$ cat src/rtl/mips16_pkg.sv
// Shared MIPS16 definitions: opcodes, multicycle FSM states and
// datapath select encodings used by both control decoders.
package mips16_pkg;

   localparam logic [2:0] OP_RTYPE = 3'b000;
   localparam logic [2:0] OP_LW    = 3'b001;
   localparam logic [2:0] OP_SW    = 3'b010;
   localparam logic [2:0] OP_J     = 3'b011;
   localparam logic [2:0] OP_ADDI  = 3'b100;

   typedef logic [3:0] state_t;

   localparam state_t S_IDLE   = 4'd0;
   localparam state_t S_FETCH  = 4'd1;
   localparam state_t S_DECODE = 4'd2;
   localparam state_t S_ADDR   = 4'd3;
   localparam state_t S_MEM_RD = 4'd4;
   localparam state_t S_MEM_WR = 4'd5;
   localparam state_t S_WB_MEM = 4'd6;
   localparam state_t S_EXEC_R = 4'd7;
   localparam state_t S_WB_R   = 4'd8;
   localparam state_t S_EXEC_I = 4'd9;
   localparam state_t S_WB_I   = 4'd10;
   localparam state_t S_JUMP   = 4'd11;

   localparam logic [1:0] ALUOP_FUNCT = 2'b00;
   localparam logic [1:0] ALUOP_ADD   = 2'b11;

   localparam logic [1:0] SRCB_REG    = 2'b00;
   localparam logic [1:0] SRCB_CONST2 = 2'b01;
   localparam logic [1:0] SRCB_IMM    = 2'b10;

   localparam logic [1:0] PCSRC_ALU  = 2'b00;
   localparam logic [1:0] PCSRC_JUMP = 2'b10;

   typedef struct packed {
      logic       pc_write;
      logic       ir_write;
      logic       iord;
      logic       mem_read;
      logic       mem_write;
      logic       mem_to_reg;
      logic       reg_dst;
      logic       reg_write;
      logic       alu_src_a;
      logic [1:0] alu_src_b;
      logic [1:0] alu_op;
      logic [1:0] pc_source;
      logic       instr_done;
      logic       illegal_op;
   } ctrl_t;

   function automatic logic op_is_legal(input logic [2:0] op);
      return op inside {OP_RTYPE, OP_LW, OP_SW, OP_J, OP_ADDI};
   endfunction

endpackage

$ cat src/rtl/mc_ctrl_decode.sv
// State-to-control-word decode for the multicycle controller;
// only the fetch and memory-write strobes look at mem_ready.
module mc_ctrl_decode
   import mips16_pkg::*;
(
   input  state_t     i_state,
   input  logic       i_mem_ready,
   input  logic [2:0] i_op,
   output ctrl_t      o_ctrl
);

   always_comb begin
      o_ctrl = '0;
      case (i_state)
         S_FETCH: begin
            o_ctrl.mem_read  = 1'b1;
            o_ctrl.alu_src_b = SRCB_CONST2;
            o_ctrl.pc_source = PCSRC_ALU;
            o_ctrl.ir_write  = i_mem_ready;
            o_ctrl.pc_write  = i_mem_ready;
         end
         S_DECODE: begin
            o_ctrl.illegal_op = ~op_is_legal(i_op);
         end
         S_ADDR, S_EXEC_I: begin
            o_ctrl.alu_src_a = 1'b1;
            o_ctrl.alu_src_b = SRCB_IMM;
            o_ctrl.alu_op    = ALUOP_ADD;
         end
         S_MEM_RD: begin
            o_ctrl.iord     = 1'b1;
            o_ctrl.mem_read = 1'b1;
         end
         S_MEM_WR: begin
            o_ctrl.iord       = 1'b1;
            o_ctrl.mem_write  = 1'b1;
            o_ctrl.instr_done = i_mem_ready;
         end
         S_WB_MEM: begin
            o_ctrl.reg_write  = 1'b1;
            o_ctrl.mem_to_reg = 1'b1;
            o_ctrl.instr_done = 1'b1;
         end
         S_EXEC_R: begin
            o_ctrl.alu_src_a = 1'b1;
            o_ctrl.alu_src_b = SRCB_REG;
            o_ctrl.alu_op    = ALUOP_FUNCT;
         end
         S_WB_R: begin
            o_ctrl.reg_write  = 1'b1;
            o_ctrl.reg_dst    = 1'b1;
            o_ctrl.instr_done = 1'b1;
         end
         S_WB_I: begin
            o_ctrl.reg_write  = 1'b1;
            o_ctrl.instr_done = 1'b1;
         end
         S_JUMP: begin
            o_ctrl.pc_write   = 1'b1;
            o_ctrl.pc_source  = PCSRC_JUMP;
            o_ctrl.instr_done = 1'b1;
         end
         default: o_ctrl = '0;
      endcase
   end

endmodule

$ cat src/rtl/multicycle_control.sv
// Multicycle MIPS16 control unit: state register, sequencing
// and retired-instruction counter around the control decode.
module multicycle_control
   import mips16_pkg::*;
(
   input  logic        clk,
   input  logic        rst_n,
   input  logic [2:0]  op,
   input  logic        mem_ready,
   output logic        pc_write,
   output logic        ir_write,
   output logic        iord,
   output logic        mem_read,
   output logic        mem_write,
   output logic        mem_to_reg,
   output logic        reg_dst,
   output logic        reg_write,
   output logic        alu_src_a,
   output logic [1:0]  alu_src_b,
   output logic [1:0]  alu_op,
   output logic [1:0]  pc_source,
   output logic        instr_done,
   output logic        illegal_op,
   output logic [15:0] instr_count
);

   state_t      r_state;
   state_t      w_next;
   ctrl_t       w_ctrl;
   logic [15:0] r_count;

   mc_ctrl_decode u_dec (
      .i_state     (r_state),
      .i_mem_ready (mem_ready),
      .i_op        (op),
      .o_ctrl      (w_ctrl)
   );

   always_comb begin
      w_next = r_state;
      case (r_state)
         S_IDLE:   w_next = S_FETCH;
         S_FETCH:  if (mem_ready) w_next = S_DECODE;
         S_DECODE: begin
            case (op)
               OP_RTYPE:     w_next = S_EXEC_R;
               OP_LW, OP_SW: w_next = S_ADDR;
               OP_ADDI:      w_next = S_EXEC_I;
               OP_J:         w_next = S_JUMP;
               default:      w_next = S_FETCH;
            endcase
         end
         S_ADDR:   w_next = (op == OP_LW) ? S_MEM_RD : S_MEM_WR;
         S_MEM_RD: if (mem_ready) w_next = S_WB_MEM;
         S_MEM_WR: if (mem_ready) w_next = S_FETCH;
         S_EXEC_R: w_next = S_WB_R;
         S_EXEC_I: w_next = S_WB_I;
         S_WB_MEM, S_WB_R, S_WB_I, S_JUMP:
                   w_next = S_FETCH;
         default:  w_next = S_IDLE;
      endcase
   end

   always_ff @(posedge clk or negedge rst_n) begin
      if (!rst_n) r_state <= S_IDLE;
      else        r_state <= w_next;
   end

   // Counter wraps naturally at 16 bits
   always_ff @(posedge clk or negedge rst_n) begin
      if (!rst_n)                 r_count <= 16'd0;
      else if (w_ctrl.instr_done) r_count <= r_count + 16'd1;
   end

   assign pc_write    = w_ctrl.pc_write;
   assign ir_write    = w_ctrl.ir_write;
   assign iord        = w_ctrl.iord;
   assign mem_read    = w_ctrl.mem_read;
   assign mem_write   = w_ctrl.mem_write;
   assign mem_to_reg  = w_ctrl.mem_to_reg;
   assign reg_dst     = w_ctrl.reg_dst;
   assign reg_write   = w_ctrl.reg_write;
   assign alu_src_a   = w_ctrl.alu_src_a;
   assign alu_src_b   = w_ctrl.alu_src_b;
   assign alu_op      = w_ctrl.alu_op;
   assign pc_source   = w_ctrl.pc_source;
   assign instr_done  = w_ctrl.instr_done;
   assign illegal_op  = w_ctrl.illegal_op;
   assign instr_count = r_count;

endmodule

$ cat config.mk
export PLATFORM = asap7
export DESIGN_NAME = multicycle_control
export DESIGN_NICKNAME = d
export VERILOG_FILES = /design/src/rtl/mips16_pkg.sv /design/src/rtl/mc_ctrl_decode.sv /design/src/rtl/multicycle_control.sv
export SDC_FILE = /design/constraint.sdc
export NUM_CORES = 1
export LEC_CHECK = 0
export ABC_AREA = 1
export BUFFER_PORTS_ARGS = -buffer_cell BUFx2_ASAP7_75t_R
export CELL_PAD_IN_SITES_DETAIL_PLACEMENT = 0
export CELL_PAD_IN_SITES_GLOBAL_PLACEMENT = 1
export CORE_MARGIN = 1.5
export CORE_UTILIZATION = 40
export CORNER = TC
export CTS_CLUSTER_SIZE = 16
export DETAILED_ROUTE_END_ITERATION = 8
export PLACE_DENSITY = 0.78
export SLEW_MARGIN = 20
export SYNTH_ARGS = -nofsm -noshare
export SYNTH_HDL_FRONTEND = slang
export SYNTH_SLANG_ARGS = --single-unit
$ cat constraint.sdc
# times in ps, capacitances in fF
create_clock -name clk -period 377 [get_ports clk]
set_input_delay 75.4 -clock clk [delete_from_list [all_inputs] [get_ports clk]]
set_output_delay 75.4 -clock clk [all_outputs]
set_load 1 [all_outputs]
==> out/metrics.cfg, run 1 <==
[flow_run]
cap_viol_max_count=0

[global_route]
grt_pass1_wl_um=698
grt.overflow.total=0
grt_max_degree=21
grt_usage=0.0466
first_global_vias=1597

[setup_path]
startpoint_type=flip-flop
slowest_delay_ps=88
cp-end-kind=primary output
path_cells=AND2x2 -> INVx1 -> NOR2x1 -> OA211x2 -> BUFx2
critical-path-top-delay-family=flip-flops
required_ps=302
cp_slowest_cell=DFFASRHQNx1
path_max_fanout=4
crit_type=flip-flop to primary output
path_buf_inv=2
crit_arrival_ps=275

[clock_network]
cts_tree=done
clkSlewWorstSetupHoldPaths_ps=37
clock_latency_ps=48
numClockSinks=20
ctsResizeCount=0
cts_made_buffers=3
clock_path_buffers=2
hold_buffers=0
cts-root-buf=BUFx2
h-tree-depth=1
postCtsSetupBuffers=3

[power]
p_leak_nw=22.0
power_uw=382
p_int_uw=200
pwr_density_cell_nw_per_um2=13100
pwr-share-comb=0.640
ir_drop_uv=2850
p_sw_frac=0.475
power.switching_uw=181
power_frac_seq=0.264
clkPwrFrac=0.097

[detailed_routing]
wl_per_cell_um=1.43
wl_um=418
num_vias=1590
drt_iter0_drc=35
ant_nets=0
drc=0
vias_per_cell=5.43
dr.pass1.iters=2

[die]
rows=28
design.core.area_um2=58.0
start_util=0.411
fp.dieH_um=10.7
dieArea_um2=115
die_w_um=10.7
io-pin-count=39

[sta]
max_freq_ghz=2.85
period_share=0.929
tns_ps=0
hold_ws_ps=32.4
final_hold_viol_count=0
worst_pin_slew_ps=96.8
clock_skew_ps=4.94
rsz0062_at_grt=no
period_minus_slack_ps=350
drv_slew=0
setup_violations=0
max_slew_margin=0.698

[synth]
ys.warnings.count=1
synth_area_per_cell_um2=0.134
ys_top_cells_by_count=INVx1 (25), DFFASRHQNx1 (20), OAI21x1 (19)
ys.flop_type=DFFASRHQNx1
synth_top_cell_area_share=0.318
synth_seq_cells=20
yosysTopAreaCell=DFFASRHQNx1
yosysMostFrequentCell=INVx1
synthTopCellsByArea=DFFASRHQNx1 (32%), XOR2x2 (9.4%), OAI21x1 (9.3%), NAND3x1 (8.7%), NAND2x2 (6.7%)
postSynthCellCount=178
synth.cell_area_um2=23.9
async_flop_share=1.00
synth_cell_types=24
seq_area_frac_synth=0.318

[finish]
n_antenna_cell=0
stdcell_count=293
areaGrowthSynthToFinish_pct=22.4
nets=244
drive_gt1_frac=0.384

[status]
status=completed

[place]
dp.cells=286
hpwlAfterDp_um=342
numPortBuffers=37
gp_congestion=0.491

[min_path]
hold_path.class=primary input to asynchronous set/reset pin

[cell families after synthesis]
family / share of synthesized area
other: 0.00367
AOI/OAI and AO/OA: 0.142
DFF: 0.318
buffers and inverters: 0.0905
and+or+nand+nor: 0.351
xor gates and xnor gates: 0.0941
[state kept, by name, summed over array words and instances, names as in the netlist]
| register | count |
|---|---|
| instr_count | 16 |
| r_state | 4 |
[layer usage]
metal	wire length [µm]	vias to the layer above	global-route usage	share of wire
M1	-	643	-	-
M2	154	855	0.0923	0.37
M3	222	59	0.102	0.53
M4	16	33	0.0118	0.038
M5	24	0	0.0189	0.057
M6	0	0	0	0
M7	0	-	0	0
[final cells by class]
cell class              instances  area [µm²]
fillers                       353        28.8
repair buffers                 43        3.22
well taps                      56        1.63
inverters                      30        1.41
tie cells                      21       0.919
clock buffers                   4       0.394
multi-input cells             119        14.0
flip-flops and latches         20        7.58
[through the flow]
step           cell area (µm²)  setup WS, ps  utilization
2_1_floorplan             24.7          46.7            -
3_3_place_gp              28.5          57.1        0.492
3_5_place_dp              28.5          54.8        0.492
4_1_cts                   29.2          25.9        0.504
5_1_grt                   29.2          17.1        0.504
6_report                  29.2          26.7        0.504
[worst paths after layout]
kind	startpoint	end	slack (ps)	cells after the start
max	r_state[3]$_DFFE_PN0P_	illegal_op	27	5
min	rst_n	instr_count[15]$_DFFE_PN0P_	32	1
max reg2reg	r_state[3]$_DFFE_PN0P_	instr_count[7]$_DFFE_PN0P_	66	10
min reg2reg	r_state[2]$_DFFE_PN0P_	r_state[2]$_DFFE_PN0P_	59	1
max in group asynchronous	rst_n	r_state[1]$_DFFE_PN0P_	317	1
min in group clk	r_state[2]$_DFFE_PN0P_	r_state[2]$_DFFE_PN0P_	59	1
[power groups by stage]
stage / combinational, mW / sequential (mW) / clock, mW
after global routing: 0.258 / 0.102 / 0.0393
after floorplan: 0.202 / 0.0966 / 0
after detailed placement: 0.235 / 0.108 / 0
after global placement: 0.235 / 0.107 / 0
final: 0.244 / 0.101 / 0.0370
after CTS: 0.248 / 0.101 / 0.0376
[cell usage in the layout (no fill, tap or decap), types with 2 or more instances in the layout]
cell type,instances
OAI21x1,19
NOR2x1,18
TIEHIx1,20
NAND3x1,13
NOR2x2,3
NAND2x1,13
AND2x2,9
DFFASRHQNx1,20
AOI21x1,3
BUFx3,6
NOR3x1,2
AND3x1,4
INVx1,25
NAND2x2,11
XOR2x2,14
AO21x1,7
INVx2,4
BUFx2,40
[worst register-to-register path, stage delays in order, from the launching register on]
cell and delay (ps):
DFFASRHQNx1 88, NAND2x2 37, INVx2 17, NAND2x2 17
NAND2x2 12, NOR2x2 14, NAND2x2 10, BUFx3 40
INVx4 33, NAND2x1 15, NAND2x1 12
Note: power is estimated with default switching activity, not from simulation.
==> run 2, diff against run 1 <==
SYNTH_HIERARCHICAL = 1   (was not set)
SYNTH_MINIMUM_KEEP_SIZE = 0   (was not set)
==> out/metrics.cfg, run 2 <==
[power]
clkPwrFrac=0.093  ; -0.004
p_sw_frac=0.491  ; +0.0157
ir_drop_uv=2520  ; -12%
pwr_density_cell_nw_per_um2=13600  ; +4.0%
power_frac_seq=0.272  ; +0.008
pwr-share-comb=0.635  ; -0.005
p_int_uw=202  ; +1.0%
power.switching_uw=195  ; +7.5%
p_leak_nw=21.6  ; -1.6%

[clock_network]
cts-root-buf=BUFx2
h-tree-depth=1  ; unchanged
cts_made_buffers=3  ; unchanged
ctsResizeCount=0  ; unchanged
cts_tree=done
postCtsSetupBuffers=0  ; -3
clock_latency_ps=47  ; about the same
numClockSinks=20  ; unchanged
hold_buffers=0  ; unchanged
clock_path_buffers=2  ; unchanged
clkSlewWorstSetupHoldPaths_ps=36  ; about the same

[die]
start_util=0.412  ; +0.000619
design.core.area_um2=58.4  ; +0.70%
die_w_um=10.8  ; +0.31%
dieArea_um2=116  ; +0.62%
rows=28  ; unchanged
io-pin-count=39  ; unchanged
fp.dieH_um=10.8  ; +0.31%

[finish]
areaGrowthSynthToFinish_pct=21.5
n_antenna_cell=0  ; unchanged
final_common_cell=BUFx2
nets=245  ; +0.41%
multi_input_area_um2=14.1  ; +0.42%
mostFrequentLayoutCells=BUFx2 (40), NOR2x1 (32), DFFASRHQNx1 (20), TIEHIx1 (20)
nFillCells=340  ; -3.7%
largest_register_ffs=16  ; unchanged
seqCellArea_um2=7.58  ; unchanged
drive_gt1_frac=0.399  ; +0.0152

[detailed_routing]
wl_um=410  ; -1.9%
dr.pass1.iters=2  ; unchanged
vias_per_cell=5.28  ; -2.8%
drt_iter0_drc=17  ; -51%
drc=0  ; unchanged
ant_nets=0  ; unchanged
wl_per_cell_um=1.39  ; -2.2%
num_vias=1551  ; -2.5%

[synth]
synth.cell_area_um2=24.1  ; +0.86%
synth_cell_types=34  ; +42%
yosysMostFrequentCell=NOR2x1
async_flop_share=1.00  ; unchanged
synth_seq_cells=20  ; unchanged
synthTopCellsByArea=DFFASRHQNx1 (32%), NOR2x1 (12%), XOR2x2 (7.3%), NAND2x1 (6.9%), NOR2x2 (4.8%)
synth_area_per_cell_um2=0.133  ; -0.82%
ys_top_cells_by_count=NOR2x1 (32), DFFASRHQNx1 (20), INVx1 (19), NAND2x1 (19), XOR2x2 (11)
yosysTopAreaCell=DFFASRHQNx1
postSynthCellCount=181  ; +1.7%
synth_top_cell_area_share=0.315  ; -0.00270
ys.flop_type=DFFASRHQNx1
ys.warnings.count=33  ; +32
seq_area_frac_synth=0.315  ; -0.00270

[setup_path]
crit_arrival_ps=285  ; +10 ps
r2r_start=r_state[2]$_DFFE_PN0P_
rr_worst_depth=11  ; +1
cp-end-kind=primary output
required_ps=302  ; about the same
crit_start=r_state[2]$_DFFE_PN0P_
path_max_fanout=7  ; +3
startpoint_type=flip-flop
crit_type=flip-flop to primary output

[sta]
clock_skew_ps=4.31  ; -0.639 ps
rsz0062_at_grt=no
period_minus_slack_ps=360  ; +9.59 ps
drv_slew=0  ; unchanged
hold_ws_ps=32.8  ; +0.481 ps
tns_ps=0  ; unchanged
period_share=0.955  ; +0.0254
final_hold_viol_count=0  ; unchanged
max_slew_margin=0.720  ; +0.0221
max_freq_ghz=2.78  ; -2.7%
worst_pin_slew_ps=89.7  ; -7.07 ps
setup_violations=0  ; unchanged

[flow_run]
cap_viol_max_count=0  ; unchanged

[global_route]
grt_pass1_wl_um=653  ; -6.4%
first_global_vias=1508  ; -5.6%
grt_usage=0.0444  ; -0.00221
grt_max_degree=21  ; unchanged
grt.overflow.total=0  ; unchanged

[place]
hpwlAfterDp_um=353  ; +3.3%
numPortBuffers=37  ; unchanged
gp_congestion=0.536  ; +9.1%

[status]
status=completed

[min_path]
hold_path.class=primary input to asynchronous set/reset pin

## run 2: cell count changes in the layout (fill, tap and decap cells not counted), moves of 4 or more
| cell | change |
|---|---|
| NOR3x1 | +5 |
| NAND2x1 | +6 |
| INVx1 | -6 |
| NAND3x1 | -9 |
| NAND2x2 | -4 |
| NOR2x2 | +5 |
| AO21x1 | -6 |
| OAI21x1 | -17 |
| NOR2x1 | +14 |
## run 2: final timing paths
kind	end	slack, ps
max in group asynchronous	instr_count[0]$_DFFE_PN0P_	320
worst max-delay path	instr_done	17
worst min-delay path	instr_count[5]$_DFFE_PN0P_	33
worst max register to register	instr_count[9]$_DFFE_PN0P_	40
min in group clk	r_state[2]$_DFFE_PN0P_	54
worst min register to register	instr_count[6]$_DFFE_PN0P_	69
## run 2: worst max-delay path, cell delays in order (launching register included)
cell and delay (ps):
DFFASRHQNx1 87, INVx2 24, INVx1 18, NAND2x1 20, NOR2x1 17, NOR2x1 18, NAND2x2 23, BUFx2 29
## run 2: power groups by stage
stage,Sequential (mW),Clock (mW),Combinational [mW]
detailed placement,0.110,0,0.255
global route,0.110,0.0396,0.266
CTS,0.108,0.0381,0.256
finish,0.108,0.0371,0.252
global placement,0.110,0,0.256
floorplan,0.108,0,0.209
## run 2: final cells by class
type / instances / share of cell area
Tie cell: 21 / 0.0314
Sequential cell: 20 / 0.259
Clock buffer: 4 / 0.0135
Inverter: 30 / 0.0534
Timing Repair Buffer: 41 / 0.104
Tap cell: 56 / 0.0559
Multi-Input combinational cell: 122 / 0.482
## run 2: cell families after synthesis
family                    share of synthesized area
and+or+nand+nor                               0.426
AOI/OAI and AO/OA                            0.0648
xor gates and xnor gates                     0.0945
DFF                                           0.315
other                                       0.00364
buffers and inverters                        0.0958
## run 2: metal layers
layer	routed length (µm)	GRT usage	vias up
M1	-	-	634
M2	150	0.0888	820
M3	204	0.0937	64
M4	24	0.0128	33
M5	30	0.0199	0
M6	0	0	0
M7	0	0	-
## run 2: stage by stage
step | instance area (µm²) | total power [mW] | cells | utilization | worst slack (ps)
after global placement | 28.8 | 0.366 | 290 | 0.494 | 50.9
after CTS | 29.2 | 0.402 | 294 | 0.501 | 14.5
after global routing | 29.2 | 0.415 | 294 | 0.501 | 3.11
final | 29.2 | 0.398 | 294 | 0.501 | 17.1
after floorplan | 24.9 | 0.317 | 200 | - | 35.4
after detailed placement | 28.8 | 0.366 | 290 | 0.494 | 46.5
==> run 3, diff against run 2 <==
BUFFER_PORTS_ARGS = not set   (was -buffer_cell BUFx2_ASAP7_75t_R)
CORE_MARGIN = 1   (was 1.5)
DONT_BUFFER_PORTS = 1   (was not set)
PLACE_DENSITY = 0.71   (was 0.78)
SKIP_LAST_GASP = 1   (was not set)
==> out/metrics.cfg, run 3 (same netlist as run 2, synthesis figures left out) <==
[finish]
final_common_cell=NOR2x1
areaGrowthSynthToFinish_pct=9.82
post-route-util=0.453  ; -0.0480
fin_area_um2=26.4  ; -9.6%
n_antenna_cell=0  ; unchanged
nets=209  ; -15%
largest_register_ffs=16  ; unchanged
mostFrequentLayoutCells=NOR2x1 (32), DFFASRHQNx1 (20), TIEHIx1 (20)
drive_gt1_frac=0.289  ; -0.111

[setup_path]
required_ps=408  ; +107 ps
crit_arrival_ps=375  ; +91 ps
path_max_fanout=7  ; unchanged
crit_type=flip-flop to flip-flop
path_cells=INVx2 -> INVx4 -> NAND2x2 -> NOR2x2 -> NOR2x1 -> NAND2x2 -> INVx2 -> NOR2x1 -> NAND3x1 -> NOR2x1 -> XOR2x2
crit_top_cell=NOR2x1
startpoint_type=flip-flop
cp-end-kind=flip-flop
cp_slowest_cell=DFFASRHQNx1
slowest_delay_ps=84  ; -3 ps

[detailed_routing]
vias_per_cell=5.60  ; +6.2%
wl_per_cell_um=1.59  ; +14%
drc=0  ; unchanged
drt_iter0_drc=22  ; +5
dr_wl_m3_um=207  ; +1.5%
ant_nets=0  ; unchanged
wl_um=409  ; -0.24%
num_vias=1440  ; -7.2%
m2_length_um=152  ; +1.3%
wl_m4_um=37  ; +54%
dr.pass1.iters=2  ; unchanged

[place]
numPortBuffers=0  ; -100%
place_area_um2=26.1  ; -9.4%
gp_congestion=0.521  ; -2.9%
hpwlAfterDp_um=346  ; -1.8%

[clock_network]
h-tree-depth=1  ; unchanged
ctsResizeCount=0  ; unchanged
cts-root-buf=BUFx2
cts_made_buffers=3  ; unchanged
clkSlewWorstSetupHoldPaths_ps=33  ; -3 ps
postCtsSetupBuffers=0  ; unchanged
hold_buffers=1  ; +1
numClockSinks=20  ; unchanged
cts_tree=done
clock_latency_ps=46  ; about the same
clock_path_buffers=2  ; unchanged

[die]
dieArea_um2=95.2  ; -18%
start_util=0.412  ; unchanged
fp.dieH_um=9.76  ; -9.3%
design.core.area_um2=58.4  ; unchanged
io-pin-count=39  ; unchanged
die_w_um=9.76  ; -9.3%
rows=28  ; unchanged

[power]
pwr_density_cell_nw_per_um2=13400  ; -1.2%
ir_drop_uv=2290  ; -9.5%
p_leak_nw=17.6  ; -19%

[sta]
setup_violations=0  ; unchanged
period_minus_slack_ps=344  ; -15.9 ps
tns_ps=0  ; unchanged
rsz0062_at_grt=no
final_hold_viol_count=0  ; unchanged
max_slew_margin=0.719  ; -0.000928
period_share=0.913  ; -0.0421
clock_skew_ps=3.80  ; -0.502 ps
worst_pin_slew_ps=90.0  ; +0.297 ps
hold_ws_ps=33.3  ; +0.510 ps
max_freq_ghz=2.91  ; +4.6%
drv_slew=0  ; unchanged

[flow_run]
cap_viol_max_count=0  ; unchanged

[global_route]
first_global_vias=1432  ; -5.0%
grt_max_degree=21  ; unchanged
grt_pass1_wl_um=678  ; +3.8%
grt_usage=0.0551  ; +0.0108
grt.overflow.total=0  ; unchanged

[status]
status=completed

[min_path]
hold_path.class=primary input to flip-flop

[run 3: report_power, final]
part	total (mW)	switching, mW	internal [mW]
registers	0.108	0.0283	0.0797
logic	0.220	0.139	0.0812
clock network	0.0272	0.0188	0.00835
total	0.355	0.186	0.169
[run 3: worst max-delay path: cells and delay by family (launching register included)]
kind                      cells  cell delay, ps
xor gates and xnor gates      1              37
buffers and inverters         3              63
DFF                           1              84
and+or+nand+nor               7             142
[run 3: per-stage QoR]
stage	power, mW	cells	worst slack, ps
after CTS	0.360	257	31.9
after floorplan	0.317	200	35.4
final	0.355	257	33.0
after global routing	0.372	257	19.5
after global placement	0.329	253	44.6
after detailed placement	0.332	253	38.5
[run 3: routing by layer]
layer,track usage,share of wire
M3,0.117,0.51
M5,0.0176,0.027
M7,0,0
M2,0.114,0.37
M6,0,0
M4,0.0177,0.090
[run 3: final timing paths]
path / from / cells past startpoint / end / slack, ps
worst max-delay path: r_state[3]$_DFFE_PN0P_ / 11 / instr_count[9]$_DFFE_PN0P_ / 33
worst min-delay path: op[2] / 2 / r_state[2]$_DFFE_PN0P_ / 33
worst max register to register: r_state[3]$_DFFE_PN0P_ / 11 / instr_count[9]$_DFFE_PN0P_ / 33
worst min register to register: instr_count[6]$_DFFE_PN0P_ / 1 / instr_count[6]$_DFFE_PN0P_ / 72
max in group asynchronous: rst_n / 1 / r_state[0]$_DFFE_PN0P_ / 318
min in group asynchronous: rst_n / 1 / instr_count[10]$_DFFE_PN0P_ / 36
[run 3: cell type report]
| type | instances | area [µm²] |
|---|---|---|
| well taps | 56 | 1.63 |
| tie cells | 21 | 0.919 |
| inverters | 30 | 1.56 |
| flip-flops and latches | 20 | 7.58 |
| fillers | 315 | 32.0 |
| multi-input cells | 122 | 14.1 |
| clock buffers | 3 | 0.219 |
| repair buffers | 5 | 0.423 |
